[config.mk]
export PLATFORM = asap7
export DESIGN_NAME = fifo_wr_arbiter
export DESIGN_NICKNAME = d
export VERILOG_FILES = /design/src/rtl/fifo_arb_pkg.sv /design/src/rtl/rr_picker.sv /design/src/rtl/fifo_wr_arbiter.sv
export SDC_FILE = /design/constraint.sdc
export NUM_CORES = 1
export LEC_CHECK = 0
export BUFFER_PORTS_ARGS = -buffer_cell BUFx2_ASAP7_75t_R
export CORE_MARGIN = 1.2
export CORE_UTILIZATION = 35
export CORNER = TC
export CTS_CLUSTER_SIZE = 16
export DETAILED_ROUTE_END_ITERATION = 10
export PLACE_DENSITY = 0.64
export SYNTH_ARGS = -nofsm -noshare
export SYNTH_HDL_FRONTEND = slang
export SYNTH_SLANG_ARGS = --single-unit
[constraint.sdc]
# times in ps, capacitances in fF
create_clock -name clk -period 700 [get_ports clk]
set_input_delay 140 -clock clk [delete_from_list [all_inputs] [get_ports clk]]
set_output_delay 140 -clock clk [all_outputs]
set_load 1 [all_outputs]
[src/rtl/fifo_arb_pkg.sv]
// Shared types and the round-robin search used by the FIFO write arbiter.
// The search is written for up to MAX_REQ requesters so it can be reused by other schedulers.
package fifo_arb_pkg;

  typedef enum logic {IDLE, OWN} arb_state_e;

  localparam int MAX_REQ = 8;

  // Returns the first set request strictly after 'last', wrapping modulo num_req; -1 if none.
  function automatic int rr_pick(input logic [MAX_REQ-1:0] req, input int last, input int num_req);
    int pick;
    int idx;
    pick = -1;
    for (int k = MAX_REQ; k >= 1; k--) begin
      if (k <= num_req) begin
        idx = last + k;
        if (idx >= num_req) idx = idx - num_req;
        if (req[idx]) pick = idx;
      end
    end
    return pick;
  endfunction

endpackage

[src/rtl/rr_picker.sv]
// Combinational round-robin priority selector: lowest index after last_owner wins.
module rr_picker
  import fifo_arb_pkg::*;
#(
  parameter int NUM_REQ = 4,
  localparam int ID_W = $clog2(NUM_REQ)
) (
  input  logic [NUM_REQ-1:0] req,
  input  logic [ID_W-1:0]    last_owner,
  output logic               pick_vld,
  output logic [ID_W-1:0]    pick_id
);

  logic [MAX_REQ-1:0] req_pad;
  int                 pick;

  always_comb begin
    req_pad = '0;
    req_pad[NUM_REQ-1:0] = req;
    pick = rr_pick(req_pad, int'(last_owner), NUM_REQ);
    pick_vld = (pick >= 0);
    pick_id = pick_vld ? ID_W'(pick) : '0;
  end

endmodule

[src/rtl/fifo_wr_arbiter.sv]
// Round-robin, burst-limited sharing of a single FIFO write port between NUM_REQ producers.
// Every grant spends one IDLE cycle arbitrating before its first beat can be written.
module fifo_wr_arbiter
  import fifo_arb_pkg::*;
#(
  parameter int NUM_REQ = 4,
  parameter int WIDTH = 8,
  parameter int BURST = 4,
  localparam int ID_W = $clog2(NUM_REQ)
) (
  input  logic                     clk,
  input  logic                     rst_n,
  input  logic [NUM_REQ-1:0]       req_valid,
  input  logic [NUM_REQ*WIDTH-1:0] req_data,
  output logic [NUM_REQ-1:0]       req_ready,
  input  logic                     fifo_full,
  output logic                     fifo_w_en,
  output logic [WIDTH-1:0]         fifo_data_in,
  output logic                     grant_vld,
  output logic [ID_W-1:0]          grant_id
);

  localparam int CNT_W = $clog2(BURST + 1);
  localparam logic [CNT_W-1:0] LAST_BEAT = CNT_W'(BURST - 1);
  localparam logic [ID_W-1:0] LAST_ID = ID_W'(NUM_REQ - 1);

  arb_state_e       state, state_d;
  logic [ID_W-1:0]  owner, owner_d;
  logic [ID_W-1:0]  last_owner, last_owner_d;
  logic [CNT_W-1:0] beat_cnt, beat_cnt_d;
  logic             pick_vld;
  logic [ID_W-1:0]  pick_id;
  logic             owner_vld;
  logic             accept;

  rr_picker #(.NUM_REQ(NUM_REQ)) u_picker (
    .req       (req_valid),
    .last_owner(last_owner),
    .pick_vld  (pick_vld),
    .pick_id   (pick_id)
  );

  always_ff @(posedge clk) begin
    if (!rst_n) begin
      state      <= IDLE;
      owner      <= '0;
      last_owner <= LAST_ID;
      beat_cnt   <= '0;
    end else begin
      state      <= state_d;
      owner      <= owner_d;
      last_owner <= last_owner_d;
      beat_cnt   <= beat_cnt_d;
    end
  end

  // Write strobes are also gated by rst_n so a reset edge landing mid-burst never commits a beat.
  always_comb begin
    state_d      = state;
    owner_d      = owner;
    last_owner_d = last_owner;
    beat_cnt_d   = beat_cnt;
    owner_vld    = req_valid[owner];
    accept       = 1'b0;
    req_ready    = '0;
    fifo_w_en    = 1'b0;
    fifo_data_in = '0;
    case (state)
      IDLE: begin
        if (pick_vld) begin
          state_d    = OWN;
          owner_d    = pick_id;
          beat_cnt_d = '0;
        end
      end
      OWN: begin
        req_ready[owner] = rst_n & ~fifo_full;
        accept           = rst_n & owner_vld & ~fifo_full;
        fifo_w_en        = accept;
        fifo_data_in     = req_data[int'(owner)*WIDTH +: WIDTH];
        if (!owner_vld) begin
          state_d      = IDLE;
          last_owner_d = owner;
        end else if (accept) begin
          if (beat_cnt == LAST_BEAT) begin
            state_d      = IDLE;
            last_owner_d = owner;
            beat_cnt_d   = '0;
          end else begin
            beat_cnt_d = beat_cnt + CNT_W'(1);
          end
        end
      end
      default: state_d = IDLE;
    endcase
  end

  assign grant_vld = (state == OWN);
  assign grant_id  = grant_vld ? owner : '0;

endmodule
==> reports/metrics.csv, run 1 <==
metric,value,unit
GRT Total Usage,5.889,%
multi-input logic area,9.842,um2
Sw Pwr,21.79,uW
hold buffers post-CTS,0,
CTS buffer count,3,
vias,1342,
worst-path fanout max,27,
global-route wire length before repair,587,um
largest net degree at the start of global routing,28,
Worst VDD drop,0.7722,mV
max-cap check violation count,0,
Fmax achieved,1912,MHz
synthesis-to-finish area growth,33.69,%
share of layout cells above drive strength 1,57.38,%
Combinational Power Share,52.3,%
post_cts resized,0,
"Seq/Total Area, Yosys",17.00,%
Clock transition at path regs,17,ps
setup TNS,0,ps
initial core utilization,37.19,%
DR WL M3,162,um
share of total power in the clock network,15.0,%
post-synth cell types,25,
worst slew pin tran,176.7,ps
vias per cell,5.912,
Core Region,36.89,um2
# port buffers,54,
syn_nets,174,
Clock Root Buffer,BUFx2,
Antenna Violating Nets Remaining,0,
CP endpoint kind,output port,
detailed placement HPWL,298.7,um
Power Total,61.16,uW
outcome,completed,
Antenna Cells,0,
Filler Cell Count,229,
setup bufs post-CTS,0,
Tcrit/Tclk final,74.71,%
clock skew,2.243,ps
post-synthesis compound-gate area fraction,32.52,%
Worst EP required,560,ps
endpoints failing setup,0,
drt initial violations,31,
io pins,55,
number of detailed-route iterations in the first pass,2,
Rows,22,
kind of cell adding the most delay to the critical path,flip-flops,
worst path cell trace,INVx1 -> AO21x1 -> OR2x2 -> OA211x2 -> BUFx2,
Worst-Skew Late Latency,38,ps
XOR/XNOR Fraction of Synth Area,0,%
Stages on worst setup path,5,
P_leak,0.01567,uW
main combinational cell family by area after synthesis,simple AND/OR/NAND/NOR gates,
CP endpoint,fifo_data_in[3],
Rel. slew slack,44.77,%
register area,2.333,um2
Max Slew Vio Count,0,
width of the die,8.660,um
Setup CP Type,flop to output port,
M4 wire len,25,um
RSZ-0062 raised after global routing,false,
Reg2Reg Setup Slack,379,ps
crit path launch type,flop,
CP startpoint,owner[0],
critical path's largest stage delay,127,ps
CP max stage cell,DFFHQNx1,
WP data arrival,383,ps
Worst Reg-to-Reg Cells,6,
CP bufs+invs,2,
reg2reg start,owner[1],
Adder-Cell Fraction of Synth Area,0,%
die height,8.660,um
H-tree Lvls,1,
minimum clock period,522.9,ps
total gr overflow,0,
RR Endpoint,beat_cnt[1],
P per Cell Area,3335,nW/um2
number of synthesis warnings,1,
synthesized area per cell,0.1016,um2
Yosys reg bits,8,
Internal Power,39.36,uW
"wirelength, routed",361,um
DR WL/cell,1.590,um
Sw Share,35.62,%
Simple-Gate Fraction of Synth Area,39.21,%
routability cong.,0.4915,
Post-route DRC,0,
Synth Cell Area,13.72,um2
TritonCTS clock tree,built,
Die Area,75.00,um2
NumNets Final,224,
CTS max path bufs,2,
Gate Count Post-Synth,135,
final hold vios,0,
CTS Sinks,8,
M2 WL,143,um
Reg power frac,32.7,%
Hold WC Path Type,flop to flop,
vias in the first global route,1316,
-- cell usage in the layout, fill, tap and decap left out, types with 2 or more instances in the layout --
cell type,netlist,final
AND4x1,3,3
NOR2x1,5,5
OR3x1,6,6
BUFx2,6,57
OA211x2,13,13
OR4x1,2,2
AND2x2,18,18
OR2x2,11,11
DFFHQNx1,8,8
INVx1,15,15
AO21x1,22,22
OR3x2,2,2
AND3x1,6,6
NAND2x1,6,6
-- stage by stage --
stage               cells  hold WS [ps]  area, um2  utilization [%]  worst slack [ps]
global placement      224         73.25      18.12            49.13             227.0
floorplan             135         69.77      13.72                -             308.9
CTS                   227         74.15      18.34            49.72             177.2
detailed placement    224         72.52      18.12            49.13             220.3
global route          227         76.23      18.34            49.72             156.1
finish                227         73.78      18.34            49.72             177.1
-- per-layer routing --
layer / part of all wire (%) / vias up / GRT usage [%]
M1: - / 564 / -
M7: 0 / - / 0
M2: 40 / 663 / 12.63
M5: 8.3 / 0 / 3.602
M4: 6.9 / 36 / 1.946
M3: 45 / 79 / 10.70
M6: 0 / 0 / 0
-- how the worst min path moves through the flow --
stage | end | start | slack, ps | cells past startpoint
floorplan | beat_cnt[0] | beat_cnt[0] | 70 | 1
global placement | beat_cnt[0] | beat_cnt[0] | 73 | 1
detailed placement | beat_cnt[0] | beat_cnt[0] | 73 | 1
CTS | beat_cnt[0] | beat_cnt[0] | 74 | 1
global route | beat_cnt[0] | beat_cnt[0] | 76 | 1
finish | beat_cnt[0] | beat_cnt[0] | 74 | 1
-- power groups by stage --
stage,combinational (uW),clock (uW),sequential [uW]
floorplan,28.2,0,17.2
global placement,31.8,0,20.4
global route,33.9,9.88,20.4
detailed placement,32.2,0,20.5
finish,32.0,9.17,20.0
CTS,32.2,9.16,20.1
-- sequential cells by signal, indices dropped and copies added, names as in the netlist --
| register | flops |
|---|---|
| beat_cnt | 3 |
| last_owner | 2 |
| owner | 2 |
| grant_vld | 1 |
-- Yosys cell counts (all sizes together) --
master | number | area [um2]
NAND2 | 6 | 0.5249
AND3 | 6 | 0.5249
BUF | 9 | 0.8165
NOR2 | 5 | 0.4374
AO22 | 1 | 0.1458
OR4 | 2 | 0.2041
AOI211 | 1 | 0.1750
AND5 | 1 | 0.1166
DFFHQN | 8 | 2.333
AOI22 | 1 | 0.1458
OR2 | 11 | 0.9623
OA211 | 13 | 1.516
OA31 | 1 | 0.2187
OAI21 | 1 | 0.1166
AND2 | 18 | 1.575
INV | 16 | 0.7290
OR3 | 8 | 0.7290
OA21 | 1 | 0.1021
AND4 | 3 | 0.3062
AO32 | 1 | 0.1166
AO21 | 22 | 1.925
-- layout make-up --
class                   count  share of cell area (%)
clock buffers               3                   1.192
inverters                  16                   3.975
multi-input cells         102                   53.66
flip-flops and latches      8                   12.72
well taps                  44                   6.995
repair buffers             54                   21.46
-- cell families after synthesis --
group | Yosys count
compound gates | 42
flops | 8
simple gates | 60
buf+inv | 25
No activity file was read; power rests on OpenSTA's default activity.
==> inputs of run 2 (changes only) <==
Clock period 700 ps to 520 ps, I/O delays scaled along.
==> run 2 against run 1 <==
Setup slack got worse by 85 ps. Critical path depth stayed put. Sequential power up 28%. Largest power group unchanged.
==> reports/metrics.csv, run 2 (same netlist as run 1, synthesis figures left out) <==
metric,value,unit,change
WP data arrival,324,ps,was 383 ps
final hold vios,0,,unchanged
Clock Root Buffer,BUFx2,,unchanged
Hold WC Path Type,flop to flop,,unchanged
crit path launch type,flop,,unchanged
max-cap check violation count,0,,unchanged
width of the die,8.660,um,unchanged
Tcrit/Tclk final,82.24,%,
CP endpoint kind,output port,,unchanged
"wirelength, routed",352,um,was 361 um
TritonCTS clock tree,built,,unchanged
Antenna Violating Nets Remaining,0,,unchanged
Power Total,82.76,uW,was 61.16 uW
die height,8.660,um,unchanged
register area,2.333,um2,unchanged
hold buffers post-CTS,0,,unchanged
Rows,22,,unchanged
Max Slew Vio Count,0,,unchanged
Core Region,36.89,um2,unchanged
io pins,55,,unchanged
total gr overflow,0,,unchanged
Die Area,75.00,um2,unchanged
routability cong.,0.4930,,was 0.4915
# port buffers,54,,unchanged
worst-path fanout max,17,,was 27
CTS buffer count,3,,unchanged
P_leak,0.01581,uW,was 0.01567 uW
clock skew,2.284,ps,was 2.243 ps
vias in the first global route,1335,,"was 1,316"
Antenna Cells,0,,unchanged
Fmax achieved,2338,MHz,
Largest register FFs,3,,unchanged
Worst EP required,416,ps,was 560 ps
number of detailed-route iterations in the first pass,3,,was 2
minimum clock period,427.6,ps,
multi-input logic area,9.842,um2,unchanged
outcome,completed,,unchanged
GRT Total Usage,5.511,%,was 5.889%
Worst VDD drop,1.151,mV,was 0.7722 mV
most frequent cells in the layout,"BUFx2, AO21x1, AND2x2, INVx1, OA211x2",,unchanged
setup bufs post-CTS,0,,unchanged
NumNets Final,225,,was 224
Setup CP Type,flop to output port,,unchanged
Rel. slew slack,64.18,%,was 44.77%
synthesis-to-finish area growth,34.32,%,was 33.69%
Worst-Skew Late Latency,38,ps,about the same
worst slew pin tran,114.6,ps,was 176.7 ps
Filler Cell Count,199,,was 229
P per Cell Area,4491,nW/um2,was 3335 nW/um2
endpoints failing setup,0,,unchanged
DR WL/cell,1.544,um,was 1.590 um
RSZ-0062 raised after global routing,false,,unchanged
vias per cell,5.969,,was 5.912
global-route wire length before repair,559,um,was 587 um
Post-route DRC,0,,unchanged
Clock transition at path regs,17,ps,about the same
most flop-heavy register,beat_cnt,,unchanged
H-tree Lvls,1,,unchanged
detailed placement HPWL,299.4,um,was 298.7 um
initial core utilization,37.19,%,unchanged
drt initial violations,43,,was 31
largest net degree at the start of global routing,18,,was 28
setup TNS,0,ps,unchanged
CTS Sinks,8,,unchanged
"commonest non-fill, non-tap cell in the layout",BUFx2,,unchanged
CTS max path bufs,2,,unchanged
vias,1361,,"was 1,342"
share of layout cells above drive strength 1,57.61,%,was 57.38%
post_cts resized,0,,unchanged
biggest regs,"beat_cnt x3, last_owner x2, owner x2",,unchanged
-- run 2: routing by layer --
layer	vias to the layer above	wire [um]	part of all wire, %	track usage [%]
M7	-	0	0	0
M6	0	0	0	0
M5	0	26	7.4	2.870
M4	34	25	7.1	1.351
M3	88	162	46	10.70
M2	673	137	39	11.86
M1	566	-	-	-
-- run 2: worst max-delay path: stages (launching register included) --
cell and delay [ps]:
DFFHQNx1 93, INVx1 72, AO21x1 39, OR2x2 22, OA211x2 35, BUFx2 21
-- run 2: report_power, final --
| part | internal, uW | switching (uW) |
|---|---|---|
| registers | 21.0 | 4.62 |
| logic | 26.3 | 18.5 |
| clock network | 5.91 | 6.36 |
| total | 53.2 | 29.5 |
-- run 2: path summary, 6_finish.rpt --
kind	end	slack (ps)	cells after the start	from
min	beat_cnt[0]	75	1	beat_cnt[0]
min reg2reg	beat_cnt[0]	75	1	beat_cnt[0]
max	fifo_data_in[7]	92	5	owner[0]
max reg2reg	beat_cnt[1]	205	6	owner[1]
-- run 2: per-stage QoR --
stage | hold slack, ps | instance area [um2] | std cells | setup slack, ps | util, %
after global placement | 73.23 | 18.21 | 225 | 139.8 | 49.37
after floorplan | 69.77 | 13.72 | 135 | 200.9 | -
after CTS | 74.61 | 18.43 | 228 | 91.27 | 49.96
after global routing | 76.34 | 18.43 | 228 | 77.72 | 49.96
final | 74.98 | 18.43 | 228 | 92.36 | 49.96
after detailed placement | 74.38 | 18.21 | 225 | 134.5 | 49.37
-- run 2: final cells by class --
type | instances | share of cell area [%]
Tap cell | 44 | 6.962
Timing Repair Buffer | 55 | 21.84
Multi-Input combinational cell | 102 | 53.40
Inverter | 16 | 3.956
Sequential cell | 8 | 12.66
Clock buffer | 3 | 1.187
